$ cat src/rtl/key_beep_pattern_if.sv
// Key-to-buzzer link between key_debounce and the beep pattern player.
//   key_value : debounced key level, 0 = pressed, 1 = released
//   key_flag  : 1-cycle pulse, key_value has just settled at a new level
//   beep      : buzzer drive, a square wave during bursts, 0 otherwise
//   busy      : 1 while a beep pattern is playing
// Handshake: key_flag is a plain strobe with no back-pressure. The consumer
// samples key_value on every rising clock edge where key_flag is 1. A release
// that arrives while busy is 1 is still tracked, but it does not start a pattern.
interface key_beep_pattern_if;
    logic key_value;
    logic key_flag;
    logic beep;
    logic busy;

    modport master (output key_value, output key_flag, input beep, input busy);
    modport slave  (input key_value, input key_flag, output beep, output busy);
endinterface

$ cat src/rtl/key_beep_pattern.sv
// Key beep pattern player. It classifies each key press as short or long,
// based on how long the key was held. When the key is released and no
// pattern is playing, it plays SHORT_BEEPS or LONG_BEEPS tone bursts.
// Each burst lasts ON_CYC cycles, and bursts are separated by OFF_CYC
// silent cycles.
//   sys_clk  : system clock, rising edge
//   sys_rst  : asynchronous, active-high reset
//   kb       : key stream in (key_value/key_flag), buzzer out (beep/busy)
//   state_o  : current FSM state, for observation (0 IDLE, 1 ON, 2 OFF)
module key_beep_pattern #(
    parameter int TONE_HALF   = 12500,
    parameter int ON_CYC      = 5000000,
    parameter int OFF_CYC     = 5000000,
    parameter int LONG_CYC    = 50000000,
    parameter int SHORT_BEEPS = 1,
    parameter int LONG_BEEPS  = 3
) (
    input  logic                 sys_clk,
    input  logic                 sys_rst,
    key_beep_pattern_if.slave    kb,
    output logic [1:0]           state_o
);
    typedef enum logic [1:0] {
        IDLE = 2'd0,
        ON   = 2'd1,
        OFF  = 2'd2
    } state_t;

    localparam int DUR_MAX = (ON_CYC > OFF_CYC) ? ON_CYC : OFF_CYC;
    localparam int TONE_W  = $clog2(TONE_HALF + 1);
    localparam int DUR_W   = $clog2(DUR_MAX + 1);
    localparam int PRESS_W = $clog2(LONG_CYC + 1);

    localparam logic [TONE_W-1:0]  TONE_LAST = TONE_W'(TONE_HALF - 1);
    localparam logic [DUR_W-1:0]   ON_LAST   = DUR_W'(ON_CYC - 1);
    localparam logic [DUR_W-1:0]   OFF_LAST  = DUR_W'(OFF_CYC - 1);
    localparam logic [PRESS_W-1:0] PRESS_SAT = PRESS_W'(LONG_CYC);
    localparam logic [3:0]         N_SHORT   = 4'(SHORT_BEEPS);
    localparam logic [3:0]         N_LONG    = 4'(LONG_BEEPS);

    state_t               state_q;
    logic                 beep_q;
    logic                 busy_q;
    logic                 pressed_q;
    logic [PRESS_W-1:0]   press_cnt_q;
    logic [3:0]           beeps_left_q;
    logic [TONE_W-1:0]    tone_cnt_q;
    logic [DUR_W-1:0]     dur_cnt_q;

    logic press_ev;
    logic release_ev;
    logic is_long;
    logic request;

    assign press_ev   = kb.key_flag & ~kb.key_value;
    // A release only counts when a press was seen first.
    assign release_ev = kb.key_flag & kb.key_value & pressed_q;
    // On the release edge, press_cnt_q holds the hold time. It saturates at
    // LONG_CYC, so this compare is the long/short decision.
    assign is_long    = (press_cnt_q >= PRESS_SAT);
    assign request    = release_ev & (state_q == IDLE);

    assign kb.beep = beep_q;
    assign kb.busy = busy_q;
    assign state_o = state_q;

    // Press duration tracking runs regardless of the pattern player.
    always_ff @(posedge sys_clk or posedge sys_rst) begin
        if (sys_rst) begin
            pressed_q   <= 1'b0;
            press_cnt_q <= '0;
        end else if (press_ev) begin
            pressed_q   <= 1'b1;
            press_cnt_q <= PRESS_W'(1);
        end else if (release_ev) begin
            pressed_q   <= 1'b0;
        end else if (pressed_q && !kb.key_flag && press_cnt_q < PRESS_SAT) begin
            press_cnt_q <= press_cnt_q + PRESS_W'(1);
        end
    end

    always_ff @(posedge sys_clk or posedge sys_rst) begin
        if (sys_rst) begin
            state_q      <= IDLE;
            beep_q       <= 1'b0;
            busy_q       <= 1'b0;
            beeps_left_q <= '0;
            tone_cnt_q   <= '0;
            dur_cnt_q    <= '0;
        end else begin
            case (state_q)
                IDLE: begin
                    beep_q <= 1'b0;
                    busy_q <= 1'b0;
                    if (request) begin
                        state_q      <= ON;
                        busy_q       <= 1'b1;
                        beep_q       <= 1'b1;
                        beeps_left_q <= is_long ? N_LONG : N_SHORT;
                        tone_cnt_q   <= '0;
                        dur_cnt_q    <= '0;
                    end
                end
                ON: begin
                    if (dur_cnt_q == ON_LAST) begin
                        // The end of a burst takes priority over the tone toggle,
                        // so each burst always ends with beep low.
                        beep_q       <= 1'b0;
                        beeps_left_q <= beeps_left_q - 4'd1;
                        dur_cnt_q    <= '0;
                        if (beeps_left_q == 4'd1) begin
                            state_q <= IDLE;
                            busy_q  <= 1'b0;
                        end else begin
                            state_q <= OFF;
                        end
                    end else begin
                        dur_cnt_q <= dur_cnt_q + DUR_W'(1);
                        if (tone_cnt_q == TONE_LAST) begin
                            beep_q     <= ~beep_q;
                            tone_cnt_q <= '0;
                        end else begin
                            tone_cnt_q <= tone_cnt_q + TONE_W'(1);
                        end
                    end
                end
                OFF: begin
                    beep_q <= 1'b0;
                    if (dur_cnt_q == OFF_LAST) begin
                        state_q    <= ON;
                        beep_q     <= 1'b1;
                        tone_cnt_q <= '0;
                        dur_cnt_q  <= '0;
                    end else begin
                        dur_cnt_q <= dur_cnt_q + DUR_W'(1);
                    end
                end
                default: begin
                    state_q <= IDLE;
                    beep_q  <= 1'b0;
                    busy_q  <= 1'b0;
                end
            endcase
        end
    end
endmodule

$ cat src/flat_wrapper.sv
// flat-port wrapper written by rule: the top's interface ports become plain ports
module key_beep_pattern_flat 
#(
    parameter int TONE_HALF   = 12500,
    parameter int ON_CYC      = 5000000,
    parameter int OFF_CYC     = 5000000,
    parameter int LONG_CYC    = 50000000,
    parameter int SHORT_BEEPS = 1,
    parameter int LONG_BEEPS  = 3
)
  (sys_clk, sys_rst, state_o, kb_key_value, kb_key_flag, kb_beep, kb_busy);
  key_beep_pattern_if kb_i ();
  input  logic sys_clk;
  input  logic sys_rst;
  output logic [1:0] state_o;
  input wire logic [$bits(kb_i.key_value)-1:0] kb_key_value;
  input wire logic [$bits(kb_i.key_flag)-1:0] kb_key_flag;
  output wire logic [$bits(kb_i.beep)-1:0] kb_beep;
  output wire logic [$bits(kb_i.busy)-1:0] kb_busy;
  assign kb_i.key_value = kb_key_value;
  assign kb_i.key_flag = kb_key_flag;
  assign kb_beep = kb_i.beep;
  assign kb_busy = kb_i.busy;
  key_beep_pattern #(.TONE_HALF(TONE_HALF), .ON_CYC(ON_CYC), .OFF_CYC(OFF_CYC), .LONG_CYC(LONG_CYC), .SHORT_BEEPS(SHORT_BEEPS), .LONG_BEEPS(LONG_BEEPS)) u_core (.sys_clk(sys_clk), .sys_rst(sys_rst), .kb(kb_i), .state_o(state_o));
endmodule
$ cat config.mk
export PLATFORM = asap7
export DESIGN_NAME = key_beep_pattern_flat
export DESIGN_NICKNAME = d
export VERILOG_FILES = /design/src/rtl/key_beep_pattern_if.sv /design/src/rtl/key_beep_pattern.sv /design/src/flat_wrapper.sv
export SDC_FILE = /design/constraint.sdc
export NUM_CORES = 1
export LEC_CHECK = 0
export BUFFER_PORTS_ARGS = -buffer_cell BUFx2_ASAP7_75t_R
export CORE_ASPECT_RATIO = 1.2
export CORE_MARGIN = 1
export CORE_UTILIZATION = 55
export CORNER = TC
export CTS_CLUSTER_SIZE = 28
export DETAILED_ROUTE_END_ITERATION = 8
export PLACE_DENSITY = 0.85
export SKIP_CTS_REPAIR_TIMING = 1
export SYNTH_ARGS = -nofsm -noshare
export SYNTH_HDL_FRONTEND = slang
export SYNTH_SLANG_ARGS = --single-unit
$ cat constraint.sdc
# times in ps, capacitances in fF
create_clock -name sys_clk -period 425 [get_ports sys_clk]
set_input_delay 21.25 -clock sys_clk [delete_from_list [all_inputs] [get_ports sys_clk]]
set_output_delay 21.25 -clock sys_clk [all_outputs]
set_load 5 [all_outputs]
After elaboration in Yosys (flattened, before gate mapping). Cells that the tools add are included.

Add/sub/neg operators: 4. Multiply operators: 0. Divide/modulo/power cells: 0. Order comparisons: 2. Eq/ne operators: 12. Shift operators: 0. Mux-type cells: 30. Bitwise operators: 7. Reductions and logical operators: 16.

Operators with widths (count): 26-bit two-way mux (3); 14-bit two-way mux (4); 23-bit two-way mux (2); 23-bit one-hot mux with 2 select lines (1); 14-bit one-hot mux with 3 select lines (1); 26-bit by 1-bit adder with 26-bit output, second input constant (1); 26-bit >= comparator, second input constant (1); 26-bit less-than comparator, second input constant (1); 23-bit by 1-bit adder with 23-bit output, second input constant (1); 23-bit equality test, second input constant (1); 14-bit by 1-bit adder with 14-bit output, second input constant (1); 14-bit equality test, second input constant (1); 2-bit two-way mux (5); 2-bit by 1-bit inequality test with 1-bit output, second input constant (5); 3-bit AND reduction (3); 1-bit two-way mux (8); 4-bit two-way mux (2); 4-bit one-hot mux with 2 select lines (1); 2-bit nonzero test (4); 1-bit one-hot mux with 3 select lines (2); 2-bit one-hot mux with 3 select lines (1); 1-bit AND (4); 4-bit by 1-bit equality test with 1-bit output, second input constant (1); 2-bit AND reduction (2); 12 further kinds (15).

Register bits after elaboration: 72. Latch bits: 0. Bits in writable memories: 0. ROM bits: 0. Input bits: 4. Memories: 0.

Longest topological paths before layout. Gate-level depths: netlist of run 1.

Depth in word-level cells: 6. Depth in mapped cells: 8. Gate-level depth less buffers: 6.

Least setup slack after synthesis of run 1. No wires, ideal clock.

Path kind: flip-flop to flip-flop. Start point: register u_core.press_cnt_q[0]. End point: register u_core.press_cnt_q[25]. Arrival: 335.6 ps. Data required time: 398.2 ps. Setup slack: 62.6 ps. Cell stages (with the launch flop): 7. Clock period less this slack: 362.4 ps. Path through: DFFASRHQNx1 -> OR3x2 -> OR5x1 -> OR5x1 -> OR3x1 -> OR3x1 -> OAI22x1.

Word-level cells in the longest chain between the ends: 4. Elaborated cells on any way between the ends: 8. Those cells by class: add/sub: 1; order compare: 1; mux: 3; reduce/logical: 3.

RTL lines: from (decl) (line key_beep_pattern.sv:45) `logic [PRESS_W-1:0] press_cnt_q;`; from (signal assigned) (line key_beep_pattern.sv:78) `press_cnt_q <= press_cnt_q + PRESS_W'(1);`; 26-bit by 1-bit adder with 26-bit output / 26-bit less-than comparator (equally long branches) (line key_beep_pattern.sv:78, key_beep_pattern.sv:77); 26-bit two-way mux / 1-bit logical AND (equally long branches) (line key_beep_pattern.sv:77) `end else if (pressed_q && !kb.key_flag && press_cnt_q < PRESS_SAT) begin`; 26-bit two-way mux / 2-bit nonzero test (equally long branches); 26-bit two-way mux / 2-bit AND reduction (equally long branches).

Several ways; a longest one is shown, not always the timed one. The select of a mux whose other input is x is not followed. A chain may end at the register's enable or synchronous reset.

Final worst setup path of run 1.
Start point: register u_core.press_cnt_q[0]. End point: register u_core.press_cnt_q[22].

Same word-level chain as after synthesis.

==> results of run 1 <==
[worst register-to-register path, stage by stage (launching register included)]
cell and delay, ps:
DFFASRHQNx1 76, OR3x2 51, OR5x1 68, OR5x1 69, NOR3x1 39, AND5x1 48, AO21x2 19
[sequential cells by signal (all words and copies together), names as in the netlist]
signal and flops:
u_core.beeps_left_q 4, u_core.dur_cnt_q 23, u_core.kb.beep 1, u_core.kb.busy 1, u_core.press_cnt_q 26, u_core.pressed_q 1
u_core.state_o 2, u_core.tone_cnt_q 14
[area by class of cell]
class | instances | area (um^2)
fill | 535 | 39.8
multi-input combinational | 280 | 29.3
sequential | 72 | 27.3
tie | 72 | 3.15
tap | 84 | 2.45
clock buffer | 16 | 2.06
inverter | 46 | 2.03
timing repair buffer | 13 | 1.01
[placed cells by master (no fill, tap or decap), drive strengths merged, types with 12 or more instances in the layout]
master      n
AND2       20
AND3       27
AO21       33
BUF        29
DFFASRHQN  72
INV        46
NAND2      18
NOR2       20
OA211      12
OAI21      17
OR2        13
OR3        28
OR4        17
TIEHI      72
[metal layers]
metal  part of all wire, %  global-route usage [%]  vias to the layer above
M2                      36                    17.4                     2326
M7                       0                       0                        -
M3                      54                    17.8                      204
M5                     1.8                    2.49                        0
M1                       -                       -                     1561
M6                       0                       0                        0
M4                     7.5                    1.79                       15
[logic make-up (layout without fill, tap and decap cells)]
family,after synthesis,in the layout,synth area share [%]
other,1,72,0.0732
buffers and inverters,61,75,5.19
DFF,72,72,45.6
and+or+nand+nor,170,170,26.9
xor gates and xnor gates,13,13,3.49
adders and majority gates,1,1,0.219
AOI/OAI and AO/OA,96,96,18.5
[power by group through the flow]
| stage | combinational (W) | clock [W] | sequential [W] |
|---|---|---|---|
| 2_1_floorplan | 0.0000200 | 0 | 0.000133 |
| 3_3_place_gp | 0.0000221 | 0 | 0.000133 |
| 3_5_place_dp | 0.0000225 | 0 | 0.000134 |
| 4_1_cts | 0.0000226 | 0.000158 | 0.000130 |
| 5_1_grt | 0.0000246 | 0.000164 | 0.000130 |
| 6_report | 0.0000232 | 0.000157 | 0.000130 |
[stage by stage]
| stage | std cells | instance area [um^2] | setup WS, ps |
|---|---|---|---|
| global placement | 565 | 65.1 | 53.1 |
| global route | 583 | 67.3 | 32.9 |
| CTS | 581 | 67.2 | 43.7 |
| floorplan | 485 | 62.9 | 62.6 |
| finish | 583 | 67.3 | 40.5 |
| detailed placement | 565 | 65.1 | 47.9 |
[path summary, 6_finish.rpt]
check | to | slack, ps | cells past startpoint
setup / recovery | u_core.press_cnt_q[22]$_DFFE_PP0P_ | 41 | 6
hold reg to reg | u_core.press_cnt_q[15]$_DFFE_PP0P_ | 63 | 1
min in group asynchronous | u_core.dur_cnt_q[12]$_DFFE_PP0P_ | 16 | 3
setup reg to reg | u_core.press_cnt_q[22]$_DFFE_PP0P_ | 41 | 6
max in group asynchronous | u_core.tone_cnt_q[5]$_DFFE_PP0P_ | 355 | 3
hold / removal | u_core.pressed_q$_DFFE_PP0P_ | 11 | 4
==> out/metrics.cfg, run 1 <==
[cts]
cts_tree=built
cts_buffers=9
cts.sinks=72
cts_buffer_depth=2
clk_latency_ps=63
htree_levels=3
clk_pin_slew_ps=21
cts-root-buf=BUFx4

[hold_path]
hp-start=kb_key_value
hp-class=input port to flop

[synth]
yosys.area.top_type=DFFASRHQNx1
synth_most_common_cell=DFFASRHQNx1
synth-main-ff-cell=DFFASRHQNx1
ys_seq_area_share_pct=45.6
yosysTopAreaCellShare_pct=45.6
ys_warn_count=1
ys_ff_latch=72
synth_commonest_cells=DFFASRHQNx1, INVx1, AO21x1, AND3x1, OR3x1
async_flop_share_pct=100
ys_top_cells_by_area=DFFASRHQNx1, AO21x1, AND3x1, OR3x1, INVx1
syn_area_per_cell_um2=0.144
ys_types=32
synthCells=414
syn-cell-area_um2=59.8

[finish]
area_delta_synth_final_pct=12.6
drive_gt1_share_pct=20.8
final_util_pct=62.8
antenna_cells=0
fin_nets=498

[sta]
fmax_mhz=2600
timing.final.crit_period_ps=384
fin_worst_hold_slack_ps=11.0
maxSlewViolCount=0
fin_crit_sh_pct=90.5
hold_violations=0
tightest_slew_ps=220
relSlewSlack_pct=31.4
finalSetupTns_ps=0
finalClockSkew_ps=4.29
setup_violations=0
rsz0062_at_grt=false

[drt]
vias=4106
antenna_left=0
drtPass1Iterations=4
wirelength_m2_um=362
wl_per_cell_um=1.70
drt_wl_total_um=994
drtIter0Drc=123
drcViolationCount=0
via_per_inst=7.04
wl_m3_um=538
m4_length_um=75

[placement]
gp_congestion=0.548
hpwl_um=703
numPortBuffers=7

[grt]
grtUsageTotal_pct=8.11
grt_pass1_vias=3782
grt_overflow=0
grt_pass1_wl_um=1670
grt_max_degree=73

[floorplan]
io_pins=8
rows=42
die_area_um2=155
core_um2=107
initial_core_util_pct=55.8
die_w_um=11.5
die_height_um=13.4

[setup_path]
end_kind=flop
crit_buf_inv=0
timing.rr.start=u_core.press_cnt_q[0]$_DFFE_PP0P_
cpMostUsedCell=OR5x1
cp_cell_sequence=OR3x2 > OR5x1 > OR5x1 > NOR3x1 > AND5x1 > AO21x2
cp_top_family=simple AND/OR/NAND/NOR gates
cp-startpoint=u_core.press_cnt_q[0]$_DFFE_PP0P_
critical_path.max_fanout=6
startpoint_type=flop
cp.required_ps=471
arrival_ps=431
slowest_stage=DFFASRHQNx1
criticalPathCategory=flop to flop
slowest_delay_ps=76

[power]
seqPwrFrac_pct=41.9
combPwrFrac_pct=7.5
p_sw_share_pct=28.1
p_per_area_mw_per_mm2=4600
internal_power_w=0.000223
total_leakage_power_nw=50.7
vdd_ir_drop_max_v=0.00189
clock_power_share_pct=50.6
p_switching_w=0.0000869
p_total_w=0.000310

[flow_run]
maxCapViolations=0

[outcome]
status=completed

(Power assumes the default switching activity.)
==> run 2: changes to the inputs <==
- CORE_ASPECT_RATIO: 1.2 -> 0.9
==> run 2 against run 1 <==
  * Sequential power hardly changed
  * Clock skew is 0.24 ps lower
  * Worst hold slack worse by 2.9 ps
  * Sequential cell count stayed put
  * Maximum frequency is 0.52% higher
  * Wire length is 0.50% lower
  * Via count is 1.4% higher
  * Highest routed layer unchanged
==> out/metrics.cfg, run 2 (synthesized netlist as in run 1, its figures left out) <==
[setup_path]
slowest_delay_ps=76
timing.rr.start=u_core.press_cnt_q[0]$_DFFE_PP0P_
cp_top_family=simple AND/OR/NAND/NOR gates
startpoint_type=flop
slowest_stage=DFFASRHQNx1
cp-startpoint=u_core.press_cnt_q[0]$_DFFE_PP0P_
regToRegSetupSlack_ps=43
cp_cell_sequence=OR3x2 > OR5x1 > OR5x1 > NOR3x1 > AND5x1 > AO21x2
end_kind=flop
cp.required_ps=471
worstReg2RegEnd=u_core.press_cnt_q[22]$_DFFE_PP0P_
cpMostUsedCell=OR5x1
arrival_ps=428
crit_buf_inv=0
critical_path.max_fanout=6
criticalPathCategory=flop to flop
rr_worst_depth=6

[sta]
relSlewSlack_pct=26.1
fin_crit_sh_pct=90.0
tightest_slew_ps=237
rsz0062_at_grt=false
maxSlewViolCount=0
fmax_mhz=2610
finalSetupTns_ps=0
timing.final.crit_period_ps=382
setup_violations=0
finalClockSkew_ps=4.05
hold_violations=0

[drt]
vias=4164
wl_per_cell_um=1.73
drtIter0Drc=98
drt_wl_total_um=989
drcViolationCount=0
drtPass1Iterations=4
via_per_inst=7.28
antenna_left=0

[placement]
hpwl_um=710
numPortBuffers=7
dpl_cell_area_um2=64.8
gp_congestion=0.539

[cts]
cts.sinks=72
htree_levels=3
cts_tree=built
clk_pin_slew_ps=23
clk_latency_ps=63
cts_buffers=9
cts-root-buf=BUFx4
cts_buffer_depth=2

[finish]
largest_register=u_core.press_cnt_q
largest_reg_flops=26
reg.largest.list=u_core.press_cnt_q: 26 flops, u_core.dur_cnt_q: 23 flops, u_core.tone_cnt_q: 14 flops
layout_common_cells=DFFASRHQNx1, TIEHIx1, INVx1
nFillCells=538
finish.instance_area_um2=66.6
area_delta_synth_final_pct=11.4
fin_nets=499
drive_gt1_share_pct=21.0
antenna_cells=0

[flow_run]
maxCapViolations=0

[floorplan]
die_height_um=11.9
initial_core_util_pct=56.1
io_pins=8
die_area_um2=154
rows=36
core_um2=107
die_w_um=13.0

[grt]
grt_max_degree=73
grt_pass1_wl_um=1660
grt_pass1_vias=3811
grtUsageTotal_pct=8.21
grt_overflow=0

[power]
vdd_ir_drop_max_v=0.00274
total_leakage_power_nw=50.0
p_per_area_mw_per_mm2=4240

[hold_path]
hp-class=input port to asynchronous set/reset pin

[outcome]
status=completed

-- run 2: worst max path at each step --
stage	end	slack [ps]	depth (start not counted)
after floorplan	u_core.press_cnt_q[25]$_DFFE_PP0P_	63	6
after global placement	u_core.press_cnt_q[25]$_DFFE_PP0P_	53	6
after detailed placement	u_core.press_cnt_q[25]$_DFFE_PP0P_	49	6
after CTS	u_core.press_cnt_q[22]$_DFFE_PP0P_	44	6
after global routing	u_core.press_cnt_q[22]$_DFFE_PP0P_	35	6
final	u_core.press_cnt_q[22]$_DFFE_PP0P_	43	6
-- run 2: per-stage QoR --
stage	std cells	utilization (%)	power (W)	setup WS, ps	hold slack, ps
after floorplan	485	-	0.000154	62.6	28.4
after global placement	553	60.8	0.000156	52.7	53.8
after detailed placement	553	60.8	0.000156	49.2	54.4
after CTS	569	62.3	0.000284	43.7	-17.0
after global routing	572	62.5	0.000291	34.5	7.09
final	572	62.5	0.000283	42.5	8.10
-- run 2: cell type report --
class,instances,area (um^2),area share [%]
Multi-Input combinational cell,280,29.3,44.0
Tie cell,72,3.15,4.73
Sequential cell,72,27.3,41.0
Inverter,46,2.03,3.04
Timing Repair Buffer,14,1.08,1.62
Clock inverter,6,0.510,0.766
Tap cell,72,2.10,3.15
Clock buffer,10,1.12,1.68
-- run 2: per-layer routing --
| metal | share of wire [%] | wire [um] | GRT usage (%) |
|---|---|---|---|
| M7 | 0 | 0 | 0 |
| M6 | 0 | 0 | 0 |
| M5 | 1.2 | 12 | 1.75 |
| M4 | 7.6 | 75 | 2.40 |
| M3 | 53 | 527 | 17.4 |
| M2 | 38 | 374 | 18.6 |
-- run 2: where the power goes --
group	internal, W	leakage [nW]	switching (W)
logic	0.00000651	36.9	0.0000169
registers	0.000127	11.2	0.00000291
clock network	0.0000545	1.97	0.0000751
-- run 2: worst register-to-register path, delay by kind of cell (launching register included) --
| family | cells | stage delay, ps |
|---|---|---|
| AOI/OAI and AO/OA | 1 | 19 |
| and+or+nand+nor | 5 | 270 |
| DFF | 1 | 76 |
==> run 3: changes to the inputs <==
--- a/config.mk
+++ b/config.mk
@@ -15,2 +15,3 @@
 export PLACE_DENSITY = 0.85
+export REMOVE_ABC_BUFFERS = 1
 export SKIP_CTS_REPAIR_TIMING = 1
==> constraint.sdc (replaced) <==
# times in ps, capacitances in fF
create_clock -name sys_clk -period 425 [get_ports sys_clk]
set_input_delay 63.75 -clock sys_clk [delete_from_list [all_inputs] [get_ports sys_clk]]
set_output_delay 63.75 -clock sys_clk [all_outputs]
set_load 5 [all_outputs]
==> run 3 against run 2 <==
  * Sequential power about the same
  * Wire length up 1.6%
  * Non-clock buffer count shrank 3
  * Final cell count fell by 0.52%
  * Global-route usage up 0.28 points
  * Highest routed layer unchanged
  * Design area is 0.17% lower
  * Largest cell class unchanged
==> out/metrics.cfg, run 3 (synthesized netlist as in run 1, its figures left out) <==
[finish]
reg.largest.list=u_core.press_cnt_q: 26 flops, u_core.dur_cnt_q: 23 flops, u_core.tone_cnt_q: 14 flops
drive_gt1_share_pct=20.5
nFillCells=530
largest_register=u_core.press_cnt_q
largest_reg_flops=26
regArea_um2=27.3
finish.instance_area_um2=66.5
fin_nets=496
antenna_cells=0
area_delta_synth_final_pct=11.2
multi_input_area_um2=29.3
layout_common_cells=DFFASRHQNx1, TIEHIx1, INVx1

[setup_path]
arrival_ps=430
cp.required_ps=471
slowest_stage=DFFASRHQNx1
critical_path.max_fanout=6
slowest_delay_ps=76
end_kind=flop
criticalPathCategory=flop to flop
cpMostUsedCell=OR5x1
crit_buf_inv=0
cp_top_family=simple AND/OR/NAND/NOR gates
startpoint_type=flop
cp_cell_sequence=OR3x2 > OR5x1 > OR5x1 > NOR3x1 > AND5x1 > AO21x2

[power]
total_leakage_power_nw=50.0
p_total_w=0.000282
vdd_ir_drop_max_v=0.00175
p_per_area_mw_per_mm2=4230

[cts]
cts.sinks=72
cts_buffer_depth=2
cts_buffers=9
htree_levels=3
cts-root-buf=BUFx4
cts_tree=built
clk_latency_ps=64
clk_pin_slew_ps=24

[placement]
hpwl_um=722
dpl_cell_area_um2=64.9
numPortBuffers=7
pre_cts_slack_ps=49.2
gp_congestion=0.533

[grt]
grt_overflow=0
grt_pass1_vias=3714
grt_pass1_wl_um=1710
grt_max_degree=39
grtUsageTotal_pct=8.49

[drt]
via_per_inst=7.36
drcViolationCount=0
antenna_left=0
drtIter0Drc=76
drt_wl_total_um=1010
vias=4190
drtPass1Iterations=4
wl_per_cell_um=1.77

[sta]
timing.final.crit_period_ps=383
hold_violations=0
tightest_slew_ps=174
setup_violations=0
fin_crit_sh_pct=90.2
finalClockSkew_ps=4.74
fmax_mhz=2610
rsz0062_at_grt=false
maxSlewViolCount=0
worst_slack_ps=41.7
fin_worst_hold_slack_ps=26.5
relSlewSlack_pct=45.7
finalSetupTns_ps=0

[flow_run]
maxCapViolations=0

[floorplan]
rows=36
die_area_um2=154
initial_core_util_pct=56.1
die_height_um=11.9
io_pins=8
die_w_um=13.0
core_um2=107

[hold_path]
hp-class=input port to flop

[outcome]
status=completed

-- run 3: metal layers --
layer	vias up	global-route usage, %	routed length (um)
M7	-	0	0
M6	0	0	0
M5	0	2.29	16
M4	23	1.72	101
M3	265	17.2	516
M2	2345	20.4	370
M1	1557	-	-
-- run 3: metrics by stage --
| stage | cells | util [%] |
|---|---|---|
| finish | 569 | 62.4 |
| detailed placement | 553 | 60.9 |
| CTS | 569 | 62.4 |
| global placement | 553 | 60.9 |
| floorplan | 470 | - |
| global route | 569 | 62.4 |
-- run 3: power breakdown --
part	switching (W)	total (W)	internal, W
Sequential	0.00000284	0.000129	0.000127
Combinational	0.0000169	0.0000234	0.00000644
Clock	0.0000760	0.000129	0.0000528
Total	0.0000957	0.000282	0.000186
-- run 3: cell type report --
class,count,share of cell area [%]
Clock buffer,10,1.64
Clock inverter,6,0.789
Sequential cell,72,41.0
Multi-Input combinational cell,280,44.1
Inverter,46,3.05
Tap cell,72,3.16
Tie cell,72,4.73
Timing Repair Buffer,11,1.47
-- run 3: worst paths after layout --
| check | cells past startpoint | from | slack, ps | end |
|---|---|---|---|---|
| worst max-delay path | 6 | u_core.press_cnt_q[0]$_DFFE_PP0P_ | 42 | u_core.press_cnt_q[22]$_DFFE_PP0P_ |
| min in group asynchronous | 2 | sys_rst | 28 | u_core.press_cnt_q[14]$_DFFE_PP0P_ |
| max in group asynchronous | 3 | sys_rst | 288 | u_core.state_o[1]$_DFFE_PP0P_ |
| worst max register to register | 6 | u_core.press_cnt_q[0]$_DFFE_PP0P_ | 42 | u_core.press_cnt_q[22]$_DFFE_PP0P_ |
| worst min register to register | 1 | u_core.press_cnt_q[15]$_DFFE_PP0P_ | 64 | u_core.press_cnt_q[15]$_DFFE_PP0P_ |
| worst min-delay path | 2 | kb_key_flag | 27 | u_core.pressed_q$_DFFE_PP0P_ |
